`src/rtl/apb_ucpd_pkg.sv`:
```
// ---------------------------------------------------------------------------
// apb_ucpd_pkg
// Shared constants for the UCPD CC attach/detach logic: FSM state encoding
// (also exported through the status register), debounce-field widths and the
// microsecond-to-millisecond divider terminal count.
// ---------------------------------------------------------------------------
package apb_ucpd_pkg;

    // us ticks per ms, minus 1
    localparam int MS_CNT_MAX  = 999;
    // depth of the CC comparator synchronisers
    localparam int SYNC_STAGES = 2;

    localparam int FREQ_W    = 6;   // clk_freq field (MHz)
    localparam int T_CCDEB_W = 8;   // attach debounce field (ms)
    localparam int T_PDDEB_W = 5;   // detach debounce field (ms)
    localparam int MS_CNT_W  = 8;   // elapsed-ms counter
    localparam int STATE_W   = 3;   // fsm_state status field

    typedef enum logic [STATE_W-1:0] {
        CC_IDLE     = 3'd0,
        CC_UNATT    = 3'd1,
        CC_ATT_WAIT = 3'd2,
        CC_ATTACHED = 3'd3,
        CC_DET_WAIT = 3'd4
    } cc_state_e;

    // Last us_cnt value of a microsecond: a 0 MHz setting behaves as 1 MHz.
    function automatic logic [FREQ_W-1:0] us_last(input logic [FREQ_W-1:0] freq);
        if (freq == {FREQ_W{1'b0}}) begin
            us_last = {FREQ_W{1'b0}};
        end else begin
            us_last = freq - 1'b1;
        end
    endfunction

endpackage

```
`src/rtl/apb_ucpd_tick_gen.sv`:
```
// ---------------------------------------------------------------------------
// apb_ucpd_tick_gen
// Restartable microsecond / millisecond timebase for UCPD timers.
//   ic_clk, ic_rst_n : clock, asynchronous active-low reset
//   clk_freq         : ic_clk frequency in MHz (0 treated as 1), sampled live
//   clr              : synchronous restart of both dividers; a window timed
//                      from clr is therefore exact to within one cycle
//   us_tick          : registered one-cycle pulse every max(clk_freq,1) cycles
//   ms_tick          : registered one-cycle pulse every MS_MAX+1 us ticks,
//                      always coincident with a us_tick
// ---------------------------------------------------------------------------
module apb_ucpd_tick_gen
    import apb_ucpd_pkg::*;
#(
    parameter int MS_MAX = MS_CNT_MAX
) (
    input  logic              ic_clk,
    input  logic              ic_rst_n,
    input  logic [FREQ_W-1:0] clk_freq,
    input  logic              clr,
    output logic              us_tick,
    output logic              ms_tick
);

    localparam int SUB_W = $clog2(MS_MAX + 1);
    localparam logic [SUB_W-1:0] SUB_LAST = SUB_W'(MS_MAX);

    logic [FREQ_W-1:0] us_cnt_r;
    logic [SUB_W-1:0]  sub_cnt_r;
    logic              us_tick_r;
    logic              ms_tick_r;
    logic              us_wrap_s;
    logic              ms_wrap_s;

    // Divider terminal-count decode; >= lets a live clk_freq decrease wrap at once
    always_comb begin
        us_wrap_s = (us_cnt_r >= us_last(clk_freq));
        ms_wrap_s = us_wrap_s && (sub_cnt_r >= SUB_LAST);
    end

    // Cascaded us / ms dividers with registered tick outputs
    always_ff @(posedge ic_clk or negedge ic_rst_n) begin
        if (!ic_rst_n) begin
            us_cnt_r  <= {FREQ_W{1'b0}};
            sub_cnt_r <= {SUB_W{1'b0}};
            us_tick_r <= 1'b0;
            ms_tick_r <= 1'b0;
        end else if (clr) begin
            us_cnt_r  <= {FREQ_W{1'b0}};
            sub_cnt_r <= {SUB_W{1'b0}};
            us_tick_r <= 1'b0;
            ms_tick_r <= 1'b0;
        end else begin
            us_tick_r <= us_wrap_s;
            ms_tick_r <= ms_wrap_s;
            if (us_wrap_s) begin
                us_cnt_r <= {FREQ_W{1'b0}};
                if (ms_wrap_s) begin
                    sub_cnt_r <= {SUB_W{1'b0}};
                end else begin
                    sub_cnt_r <= sub_cnt_r + 1'b1;
                end
            end else begin
                us_cnt_r  <= us_cnt_r + 1'b1;
                sub_cnt_r <= sub_cnt_r;
            end
        end
    end

    assign us_tick = us_tick_r;
    assign ms_tick = ms_tick_r;

endmodule

```
`src/rtl/apb_ucpd_cc_attach_ctrl.sv`:
```
// ---------------------------------------------------------------------------
// apb_ucpd_cc_attach_ctrl
// Type-C attach/detach sequencer. Synchronises the CC1/CC2 comparator levels,
// debounces attach (tCCDebounce) and detach (tPDDebounce) with one shared,
// restartable ms timebase, and reports the result to the register block.
//   ic_clk, ic_rst_n : clock, asynchronous active-low reset
//   clk_freq         : ic_clk frequency in MHz (0 treated as 1)
//   cc_det_en        : detection enable; low forces IDLE
//   cc1_in, cc2_in   : raw asynchronous comparator levels (1 = Rd/Rp seen)
//   t_ccdeb_ms       : attach debounce (ms), sampled live
//   t_pddeb_ms       : detach debounce (ms), sampled live
//   attached         : registered; high in ATTACHED / DET_WAIT
//   orient           : registered; 0 = CC1 active, 1 = CC2 active
//   cc_evt           : registered one-cycle pulse on every attached change
//   fsm_state        : current state encoding
// ---------------------------------------------------------------------------
module apb_ucpd_cc_attach_ctrl
    import apb_ucpd_pkg::*;
#(
    parameter int MS_CNT_MAX  = apb_ucpd_pkg::MS_CNT_MAX,
    parameter int SYNC_STAGES = apb_ucpd_pkg::SYNC_STAGES
) (
    input  logic                 ic_clk,
    input  logic                 ic_rst_n,
    input  logic [FREQ_W-1:0]    clk_freq,
    input  logic                 cc_det_en,
    input  logic                 cc1_in,
    input  logic                 cc2_in,
    input  logic [T_CCDEB_W-1:0] t_ccdeb_ms,
    input  logic [T_PDDEB_W-1:0] t_pddeb_ms,
    output logic                 attached,
    output logic                 orient,
    output logic                 cc_evt,
    output logic [STATE_W-1:0]   fsm_state
);

    logic [SYNC_STAGES-1:0] cc1_sync_r;
    logic [SYNC_STAGES-1:0] cc2_sync_r;
    logic                   cc1_s;
    logic                   cc2_s;

    cc_state_e              state_r;
    logic                   attached_r;
    logic                   orient_r;
    logic                   cc_evt_r;
    logic                   cand_r;
    logic [MS_CNT_W-1:0]    ms_cnt_r;

    logic                   us_tick_s;
    logic                   ms_tick_s;
    logic                   clr_s;
    logic                   one_hot_s;
    logic                   active_s;
    logic                   pattern_ok_s;
    logic                   att_done_s;
    logic                   det_done_s;

    // Two-flop (SYNC_STAGES) synchronisers for the asynchronous CC levels
    always_ff @(posedge ic_clk or negedge ic_rst_n) begin
        if (!ic_rst_n) begin
            cc1_sync_r <= {SYNC_STAGES{1'b0}};
            cc2_sync_r <= {SYNC_STAGES{1'b0}};
        end else begin
            cc1_sync_r <= {cc1_sync_r[SYNC_STAGES-2:0], cc1_in};
            cc2_sync_r <= {cc2_sync_r[SYNC_STAGES-2:0], cc2_in};
        end
    end

    assign cc1_s = cc1_sync_r[SYNC_STAGES-1];
    assign cc2_s = cc2_sync_r[SYNC_STAGES-1];

    apb_ucpd_tick_gen #(
        .MS_MAX   (MS_CNT_MAX)
    ) u_tick_gen (
        .ic_clk   (ic_clk),
        .ic_rst_n (ic_rst_n),
        .clk_freq (clk_freq),
        .clr      (clr_s),
        .us_tick  (us_tick_s),
        .ms_tick  (ms_tick_s)
    );

    // Line decodes and the wait-state-entry restart of the timebase
    always_comb begin
        one_hot_s    = cc1_s ^ cc2_s;
        // only the line selected by orientation matters once attached
        active_s     = orient_r ? cc2_s : cc1_s;
        // candidate pattern is fully determined by which single line was high
        pattern_ok_s = ({cc1_s, cc2_s} == {~cand_r, cand_r});
        att_done_s   = (ms_cnt_r >= t_ccdeb_ms);
        det_done_s   = (ms_cnt_r >= {3'b000, t_pddeb_ms});
        clr_s        = 1'b0;
        if (cc_det_en) begin
            case (state_r)
                CC_UNATT:    clr_s = one_hot_s;
                CC_ATTACHED: clr_s = ~active_s;
                default:     clr_s = 1'b0;
            endcase
        end else begin
            clr_s = 1'b0;
        end
    end

    // Elapsed-ms counter: restarted with the timebase, saturates at 255
    always_ff @(posedge ic_clk or negedge ic_rst_n) begin
        if (!ic_rst_n) begin
            ms_cnt_r <= {MS_CNT_W{1'b0}};
        end else if (clr_s) begin
            ms_cnt_r <= {MS_CNT_W{1'b0}};
        end else if (ms_tick_s && us_tick_s && (ms_cnt_r != 8'hFF)) begin
            ms_cnt_r <= ms_cnt_r + 1'b1;
        end else begin
            ms_cnt_r <= ms_cnt_r;
        end
    end

    // Attach/detach FSM with registered status outputs
    always_ff @(posedge ic_clk or negedge ic_rst_n) begin
        if (!ic_rst_n) begin
            state_r    <= CC_IDLE;
            attached_r <= 1'b0;
            orient_r   <= 1'b0;
            cc_evt_r   <= 1'b0;
            cand_r     <= 1'b0;
        end else begin
            cc_evt_r <= 1'b0;
            if (!cc_det_en) begin
                // disabling while attached is reported as a detach
                state_r    <= CC_IDLE;
                attached_r <= 1'b0;
                cc_evt_r   <= attached_r;
            end else begin
                case (state_r)
                    CC_IDLE: begin
                        state_r <= CC_UNATT;
                    end
                    CC_UNATT: begin
                        // both lines high (debug accessory) is deliberately ignored
                        if (one_hot_s) begin
                            state_r <= CC_ATT_WAIT;
                            cand_r  <= cc2_s;
                        end
                    end
                    CC_ATT_WAIT: begin
                        // a pattern change beats a simultaneous timeout
                        if (!pattern_ok_s) begin
                            state_r <= CC_UNATT;
                        end else if (att_done_s) begin
                            state_r    <= CC_ATTACHED;
                            attached_r <= 1'b1;
                            orient_r   <= cand_r;
                            cc_evt_r   <= 1'b1;
                        end
                    end
                    CC_ATTACHED: begin
                        if (!active_s) begin
                            state_r <= CC_DET_WAIT;
                        end
                    end
                    CC_DET_WAIT: begin
                        // a returning line beats a simultaneous timeout
                        if (active_s) begin
                            state_r <= CC_ATTACHED;
                        end else if (det_done_s) begin
                            state_r    <= CC_UNATT;
                            attached_r <= 1'b0;
                            cc_evt_r   <= 1'b1;
                        end
                    end
                    default: begin
                        state_r    <= CC_IDLE;
                        attached_r <= 1'b0;
                        cc_evt_r   <= attached_r;
                    end
                endcase
            end
        end
    end

    assign attached  = attached_r;
    assign orient    = orient_r;
    assign cc_evt    = cc_evt_r;
    assign fsm_state = state_r;

endmodule

```
`config.mk`:
```
export PLATFORM = asap7
export DESIGN_NAME = apb_ucpd_cc_attach_ctrl
export DESIGN_NICKNAME = d
export VERILOG_FILES = /design/src/rtl/apb_ucpd_pkg.sv /design/src/rtl/apb_ucpd_tick_gen.sv /design/src/rtl/apb_ucpd_cc_attach_ctrl.sv
export SDC_FILE = /design/constraint.sdc
export NUM_CORES = 1
export LEC_CHECK = 0
export ABC_AREA = 0
export BUFFER_PORTS_ARGS = -buffer_cell BUFx2_ASAP7_75t_R
export CORE_MARGIN = 1.5
export CORE_UTILIZATION = 45
export CORNER = BC
export DETAILED_ROUTE_END_ITERATION = 7
export PLACE_DENSITY = 0.74
export SETUP_SLACK_MARGIN = 5.0
export SLEW_MARGIN = 20
export SYNTH_ARGS = -nofsm -noshare
export SYNTH_HDL_FRONTEND = slang
export SYNTH_HIERARCHICAL = 1
export SYNTH_MINIMUM_KEEP_SIZE = 0
export SYNTH_SLANG_ARGS = --single-unit
```
`constraint.sdc`:
```
# times in ps, capacitances in fF
create_clock -name ic_clk -period 340 [get_ports ic_clk]
set_input_delay 34 -clock ic_clk [delete_from_list [all_inputs] [get_ports ic_clk]]
set_output_delay 34 -clock ic_clk [all_outputs]
set_load 1 [all_outputs]
```
==> impl_metrics.tcl, run 1 <==
set metrics [dict create \
    grt_use_m4_pct 1.459 \
    drive_above_1_share_pct 36.66 \
    htreeDepth 2 \
    top_usage_layer "M2" \
    use_m3_pct 10.41 \
    place_area_sq_um 41.63 \
    p_per_area_nw_per_um2 9643 \
    tightest_slew_ps 120.2 \
    drcViolationCount 0 \
    ys_seq_area_share_pct 38.01 \
    clk_latency_ps 38 \
    ir_drop_uv 3348 \
    grt.m2_usage_pct 12.37 \
    synth_area_sq_um 36.90 \
    antenna_left 0 \
    grt-ovfl-total 0 \
    hold_violations 0 \
    io_buffers 29 \
    die_area_sq_um 145.3 \
    core_sq_um 80.35 \
    start_util_pct 45.93 \
    dpl.hpwl_um 472.8 \
    first_iter_violations 82 \
    wl_per_cell_um 1.538 \
    die_y_um 12.06 \
    numCtsBuffers 5 \
    area_delta_synth_final_pct 14.86 \
    whs_ps 5.196 \
    drv_slew 0 \
    skew_ps 3.976 \
    fin_crit_ps 267.9 \
    synth_fa_ha_area_share_pct 1.067 \
    synth-seq-cells 37 \
    grt_start_max_net_pins 38 \
    grt_pass1_wl_um 1055 \
    via_per_inst 6.545 \
    startpoint_type "register" \
    netlist_instances 277 \
    maxCapViolCount 0 \
    hp-class "in2reg" \
    timing_worst_setup_path_type "reg2reg" \
    max_freq_mhz 3733 \
    final_area_sq_um 42.38 \
    globalplace.congestion 0.5389 \
    status "completed" \
    worstPathRequired_ps 376 \
    fin_crit_sh_pct 78.78 \
    synth-compound-area-share_pct 25.01 \
    clock_path_buffers 2 \
    avgSynthCellArea_sq_um 0.1332 \
    tritoncts "built" \
    diodes 0 \
    vias 2664 \
    leakage_nw 21.67 \
    cts_hold_buf 2 \
    wl_um 626 \
    maxSlewHeadroom_pct 62.43 \
    clock_sinks 37 \
    fin_setup_tns_ps 0 \
    die_x_um 12.06 \
    root_buffer "BUFx2" \
    yosysWarnings 33 \
    rsz0062_at_grt "false" \
    setup_viol 0 \
    synth_comb_area_leader "simple AND/OR/NAND/NOR gates" \
    final_net_count 365 \
    synthDistinctLibCells 43 \
    clk_pin_slew_ps 22 \
    post_cts_resized 0 \
    cts_setup_buffers 0 \
    grt_pass1_vias 2394 \
    std_cell_rows 33 \
    end_kind "register" \
    yosys.area_share.simple_pct 25.09 \
    path_max_fanout 11 \
    grtUsageTotal_pct 5.250 \
    cp.arrival_ps 304 \
    io_pins 30 \
    drt-pass1-iter-count 4 \
    synth_xor_xnor_area_share_pct 3.516 \
]
[final cells by class]
cell class	count	area [sq um]
well taps	66	1.925
multi-input cells	189	20.18
clock buffers	7	0.6124
flip-flops and latches	37	14.03
repair buffers	31	2.260
tie cells	37	1.618
fillers	445	37.97
inverters	40	1.764
[final timing paths]
path / start / to / slack (ps) / cells after the start
max reg2reg: cc1_sync_r[1] / u_tick_gen/sub_cnt_r[4] / 72 / 9
min in group asynchronous: ic_rst_n / ms_cnt_r[0] / 11 / 1
max: cc1_sync_r[1] / u_tick_gen/sub_cnt_r[4] / 72 / 9
min reg2reg: cc2_sync_r[0] / cc2_sync_r[1] / 32 / 1
max in group asynchronous: ic_rst_n / cc1_sync_r[1] / 301 / 1
min: cc2_in / cc2_sync_r[0] / 5 / 2
[kinds of logic (layout without fill, tap and decap cells)]
group,Yosys count,in the layout
flip-flops,37,37
other,2,37
AO/OA/AOI/OAI,79,79
buffers and inverters,49,78
AND/OR/NAND/NOR,99,99
adder cells (fa/ha/maj),3,3
XOR/XNOR,8,8
[critical path, stage by stage (launching register included)]
cell and delay [ps]:
DFFASRHQNx1 58, NOR2x1 21, OR4x1 28, AO21x1 29
INVx2 18, AO221x1 19, AO21x1 14, OAI21x1 22
OA211x2 37, AO21x2 18
[placed cells by master, fill, tap and decap left out, types with 2 or more instances in the layout]
cell type	instances
OR4x2	2
OA22x2	3
XOR2x2	2
AO221x1	3
OA211x2	13
AOI211x1	2
DFFASRHQNx1	37
NOR2x1	12
AND3x2	2
AO22x1	4
XNOR2x2	5
INVx1	39
OA21x2	14
AND2x2	20
OR3x4	2
AOI22x1	2
NOR3x1	2
AOI21x1	3
TIEHIx1	37
MAJx2	3
NAND2x1	12
AO21x1	13
OR3x1	10
OAI21x1	8
OR4x1	4
AO21x2	7
OR2x2	7
AO32x1	3
AND3x1	19
BUFx2	37
OR5x1	3
[through the flow]
stage	utilization [%]	worst slack [ps]	std cells	total power, mW
5_1_grt	52.75	62.60	407	0.4247
6_report	52.75	72.15	407	0.4087
3_3_place_gp	51.81	78.43	398	0.3220
3_5_place_dp	51.81	73.30	398	0.3238
4_1_cts	52.75	70.94	407	0.4108
2_1_floorplan	-	89.55	312	0.3084
[state kept, by name, indices dropped and copies added (netlist names)]
register / flops
ms_cnt_r: 8
u_tick_gen/sub_cnt_r: 10
fsm_state: 3
cc_evt: 1
u_tick_gen/us_cnt_r: 6
cc2_sync_r: 2
u_tick_gen/us_tick: 1
u_tick_gen/ms_tick: 1
cc1_sync_r: 2
orient: 1
cand_r: 1
attached: 1
[synth_stat cells, drive strengths merged]
cell type / n / share of area [%]
AND5: 1 / 0.32
OR3: 12 / 3.1
XNOR2: 6 / 2.6
OAI21: 8 / 2.5
AOI21: 3 / 0.95
AO221: 4 / 1.6
TIEHI: 2 / 0.24
AOI22: 2 / 0.79
OA211: 13 / 4.1
AND4: 1 / 0.28
OR5: 3 / 0.95
NOR2: 12 / 2.8
AO32: 3 / 0.95
OR2: 8 / 2.0
AO22: 4 / 1.4
OA22: 3 / 1.2
MAJ: 3 / 1.1
DFFASRHQN: 37 / 38
AND3: 21 / 5.1
AO21: 20 / 5.0
NOR3: 2 / 0.87
BUF: 9 / 2.3
AOI211: 2 / 0.95
NAND2: 12 / 2.8
OA31: 1 / 0.59
OR4: 6 / 1.7
AO211: 1 / 0.63
INV: 40 / 4.8
OA21: 14 / 3.9
OA33: 1 / 0.40
XOR2: 2 / 0.87
AND2: 21 / 5.1
[routing by layer]
metal	wire length (um)	share of wire, %
M2	261	42
M3	301	48
M4	47	7.5
M5	16	2.6
M6	0	0
M7	0	0
[power by group]
| part | switching (mW) | total, mW | internal, mW |
|---|---|---|---|
| sequential | 0.0342 | 0.174 | 0.140 |
| clock | 0.0511 | 0.0879 | 0.0368 |
| combinational | 0.0640 | 0.147 | 0.0831 |
Power figures use the tool's default switching activity.
==> inputs of run 2 (changes only) <==
==> constraint.sdc (replaced) <==
# times in ps, capacitances in fF
create_clock -name ic_clk -period 278 [get_ports ic_clk]
set_input_delay 27.8 -clock ic_clk [delete_from_list [all_inputs] [get_ports ic_clk]]
set_output_delay 27.8 -clock ic_clk [all_outputs]
set_load 1 [all_outputs]
==> run 2 against run 1 <==
Clock skew is 0.70 ps lower. Sequential share of layout area is 0.30 points lower. Register-to-register slack worse by 45 ps. Fmax is 6.8% higher. Critical path depth is 2 lower. Routed wire length is 1.4% higher. Worst setup slack worse by 45 ps. Final area is 0.93% higher.
==> impl_metrics.tcl, run 2 (synthesis results as in run 1) <==
set metrics [dict create \
    status "completed" \
    timing_worst_setup_path_type "reg2reg" \
    maxCapViolCount 0 \
    utilization_pct 53.24 \
    start_util_pct 45.93 \
    core_sq_um 80.35 \
    setup_ws_ps 27.10 \
    regMostFlops "u_tick_gen/sub_cnt_r" \
    grt_pass1_vias 2429 \
    cts_setup_buffers 0 \
    wl_um 635 \
    globalplace.congestion 0.5258 \
    drt-pass1-iter-count 3 \
    post_cts_resized 0 \
    grt-ovfl-total 0 \
    root_buffer "BUFx2" \
    cp.arrival_ps 286 \
    cts_hold_buf 4 \
    htreeDepth 2 \
    clk_pin_slew_ps 26 \
    area_delta_synth_final_pct 15.92 \
    die_y_um 12.06 \
    diodes 0 \
    vias 2644 \
    grtUsageTotal_pct 5.409 \
    die_x_um 12.06 \
    skew_ps 3.272 \
    via_per_inst 6.417 \
    maxSlewHeadroom_pct 61.85 \
    clock_path_buffers 2 \
    clock_sinks 37 \
    layout_common_cells "INVx1, BUFx2, DFFASRHQNx1, TIEHIx1, AND2x2" \
    path_max_fanout 16 \
    dpl.hpwl_um 487.6 \
    io_buffers 29 \
    end_kind "register" \
    total_power_mw 0.5100 \
    grt_pass1_wl_um 1087 \
    io_pins 30 \
    clk_latency_ps 39 \
    std_cell_rows 33 \
    rsz0062_at_grt "false" \
    hp-class "in2async" \
    drv_slew 0 \
    grt_start_max_net_pins 38 \
    first_iter_violations 81 \
    drcViolationCount 0 \
    drive_above_1_share_pct 37.57 \
    r2r_start "u_tick_gen/us_cnt_r[0]" \
    die_area_sq_um 145.3 \
    place_inst 400 \
    startpoint_type "register" \
    fin_crit_ps 250.9 \
    numCtsBuffers 5 \
    leakage_nw 22.02 \
    largestRegisters "u_tick_gen/sub_cnt_r x10, ms_cnt_r x8, u_tick_gen/us_cnt_r x6" \
    wl_per_cell_um 1.541 \
    fin_crit_sh_pct 90.25 \
    ir_drop_uv 3049 \
    final_cells 412 \
    p_per_area_nw_per_um2 11920 \
    setup_viol 0 \
    tritoncts "built" \
    worstPathRequired_ps 313 \
    fin_setup_tns_ps 0 \
    hold_violations 0 \
    largest_reg_flops 10 \
    final_net_count 369 \
    tightest_slew_ps 122.1 \
    max_freq_mhz 3986 \
    place_ws_ps 26.08 \
    crit_start "u_tick_gen/us_cnt_r[0]" \
    antenna_left 0 \
]
run 2: cell types whose count changed in the layout (fill, tap and decap cells not counted), sizes merged:
cell	before	now
BUF	38	42
INV	40	41
run 2: through the flow:
step	area, sq um	hold WS, ps
after CTS	42.78	7.344
after global routing	42.78	6.450
after global placement	41.80	28.95
after floorplan	38.43	10.90
after detailed placement	41.80	28.95
final	42.78	5.200
run 2: per-layer routing:
metal,vias up,track usage (%),routed length [um]
M1,1064,-,-
M2,1437,12.72,259
M3,128,10.70,315
M4,15,1.514,45
M5,0,1.336,15
M6,0,0,0
M7,-,0,0
run 2: critical path, stage by stage, from the launching register on:
cell and delay, ps:
DFFASRHQNx1 62, OR3x1 27, AO221x1 20, OA211x2 27, MAJx2 21, OA211x2 26, OA21x2 32, AO32x1 30
run 2: path summary, 6_finish.rpt:
check | end | slack [ps] | cells after the start
hold reg to reg | cc2_sync_r[1] | 32 | 1
hold / removal | ms_cnt_r[3] | 5 | 1
setup / recovery | u_tick_gen/sub_cnt_r[5] | 27 | 7
max in group asynchronous | cc1_sync_r[1] | 246 | 1
min in group ic_clk | cc2_sync_r[0] | 9 | 3
setup reg to reg | u_tick_gen/sub_cnt_r[5] | 27 | 7
run 2: area by class of cell:
cell class,instances,area (sq um)
clock buffers,7,0.6124
clock inverters,1,0.07290
fillers,443,37.57
inverters,40,1.764
multi-input cells,189,20.18
flip-flops and latches,37,14.03
well taps,66,1.925
tie cells,37,1.618
repair buffers,35,2.581
run 2: report_power, final:
group | leakage (nW) | switching (mW) | total (mW) | internal [mW]
registers | 3.87 | 0.0420 | 0.213 | 0.171
clock network | 0.462 | 0.0671 | 0.114 | 0.0469
logic | 17.7 | 0.0799 | 0.183 | 0.103
total | 22.0 | 0.189 | 0.510 | 0.321
==> inputs of run 3 (changes only) <==
==> constraint.sdc (replaced) <==
# times in ps, capacitances in fF
create_clock -name ic_clk -period 290 [get_ports ic_clk]
set_input_delay 29 -clock ic_clk [delete_from_list [all_inputs] [get_ports ic_clk]]
set_output_delay 29 -clock ic_clk [all_outputs]
set_load 1 [all_outputs]
==> run 3 against run 2 <==
Critical path depth is 2 higher. Global-route usage up 0.12 points. Combinational power is 4% lower. Flip-flop and latch count did not move. Sequential power decreased by 4%. Die area is the same. Critical endpoint unchanged. Largest cell class unchanged. Largest power group unchanged.
==> impl_metrics.tcl, run 3 (synthesis results as in run 1) <==
set metrics [dict create \
    status "completed" \
    hold_violations 0 \
    final_common_cell "INVx1" \
    utilization_pct 53.20 \
    end_kind "register" \
    vias 2686 \
    skew_ps 3.828 \
    diodes 0 \
    leakage_nw 22.02 \
    die_area_sq_um 145.3 \
    globalplace.congestion 0.5359 \
    fin_setup_tns_ps 0 \
    clk_latency_ps 40 \
    timing_worst_setup_path_type "reg2reg" \
    clock_path_buffers 2 \
    area_delta_synth_final_pct 15.84 \
    std_cell_rows 33 \
    cp.arrival_ps 285 \
    regMostFlops "u_tick_gen/sub_cnt_r" \
    clk_pin_slew_ps 28 \
    core_sq_um 80.35 \
    grt_start_max_net_pins 38 \
    path_max_fanout 11 \
    drive_above_1_share_pct 37.39 \
    maxSlewHeadroom_pct 62.44 \
    die_y_um 12.06 \
    via_per_inst 6.535 \
    io_pins 30 \
    setup_viol 0 \
    whs_ps 5.878 \
    dpl.hpwl_um 482.4 \
    htreeDepth 2 \
    max_freq_mhz 3872 \
    tritoncts "built" \
    die_x_um 12.06 \
    rsz0062_at_grt "false" \
    place_inst 399 \
    startpoint_type "register" \
    drv_slew 0 \
    largest_reg_flops 10 \
    io_buffers 29 \
    layout_common_cells "INVx1, BUFx2, DFFASRHQNx1, TIEHIx1, AND2x2" \
    worstPathRequired_ps 317 \
    final_net_count 368 \
    fin_crit_ps 258.2 \
    grt-ovfl-total 0 \
    final_area_sq_um 42.75 \
    grt_pass1_vias 2429 \
    wl_per_cell_um 1.589 \
    largestRegisters "u_tick_gen/sub_cnt_r x10, ms_cnt_r x8, u_tick_gen/us_cnt_r x6" \
    drcViolationCount 0 \
    cts_setup_buffers 0 \
    hp-class "in2async" \
    final_cells 411 \
    antenna_left 0 \
    root_buffer "BUFx2" \
    wl_um 653 \
    ir_drop_uv 2437 \
    maxCapViolCount 0 \
    place_area_sq_um 41.71 \
    grt_pass1_wl_um 1090 \
    tightest_slew_ps 120.2 \
    drt-pass1-iter-count 4 \
    post_cts_resized 0 \
    p_per_area_nw_per_um2 11690 \
    clock_sinks 37 \
    grtUsageTotal_pct 5.532 \
    numCtsBuffers 5 \
    fin_crit_sh_pct 89.05 \
    start_util_pct 45.93 \
    first_iter_violations 71 \
]
==> run 3: cell count changes in the layout (fill, tap and decap cells not counted), sizes merged <==
cell	delta
BUF	-2
INV	+1
==> run 3: path summary, 6_finish.rpt <==
kind,start,endpoint,slack (ps),depth (start not counted)
setup / recovery,cc2_sync_r[1],u_tick_gen/sub_cnt_r[5],32,9
max in group asynchronous,ic_rst_n,u_tick_gen/us_cnt_r[1],257,1
hold reg to reg,cc2_sync_r[0],cc2_sync_r[1],28,1
setup reg to reg,cc2_sync_r[1],u_tick_gen/sub_cnt_r[5],32,9
min in group ic_clk,cc2_in,cc2_sync_r[0],9,3
hold / removal,ic_rst_n,ms_cnt_r[3],6,1
==> run 3: area by class of cell <==
class                      instances  area (sq um)
clock buffer                       6        0.5978
clock inverter                     2        0.1458
fill                             449         37.60
inverter                          40         1.764
multi-input combinational        189         20.18
sequential                        37         14.03
tap                               66         1.925
tie                               37         1.618
timing repair buffer              34         2.493
==> run 3: what timing repair did <==
action,4_1_cts,5_1_grt
hold buffers,4,0
endpoints found under the setup margin,0,0
hold endpoints to repair,2,0
==> run 3: critical path, stage by stage (launching register included) <==
cell and delay (ps):
DFFASRHQNx1 59, INVx1 24, OA21x2 26, AO21x1 21
INVx2 12, AO221x1 24, AO21x1 19, OAI21x1 16
AND2x2 24, AO32x1 18
==> run 3: routing by layer <==
layer	routed length [um]	vias up	GRT usage (%)
M1	-	1061	-
M2	263	1459	13.05
M6	0	0	0
M4	53	18	1.730
M7	0	-	0
M3	319	148	10.53
M5	16	0	1.670
==> run 3: metrics by stage <==
| step | total power [mW] | setup slack, ps |
|---|---|---|
| 2_1_floorplan | 0.3616 | 39.55 |
| 3_3_place_gp | 0.3792 | 37.92 |
| 3_5_place_dp | 0.3813 | 35.88 |
| 4_1_cts | 0.5009 | 31.68 |
| 5_1_grt | 0.5178 | 23.00 |
| 6_report | 0.4997 | 31.76 |
==> run 3: where the power goes <==
| group | internal (mW) | total (mW) | switching, mW |
|---|---|---|---|
| sequential | 0.164 | 0.204 | 0.0407 |
| clock | 0.0506 | 0.120 | 0.0697 |
| combinational | 0.0985 | 0.175 | 0.0766 |
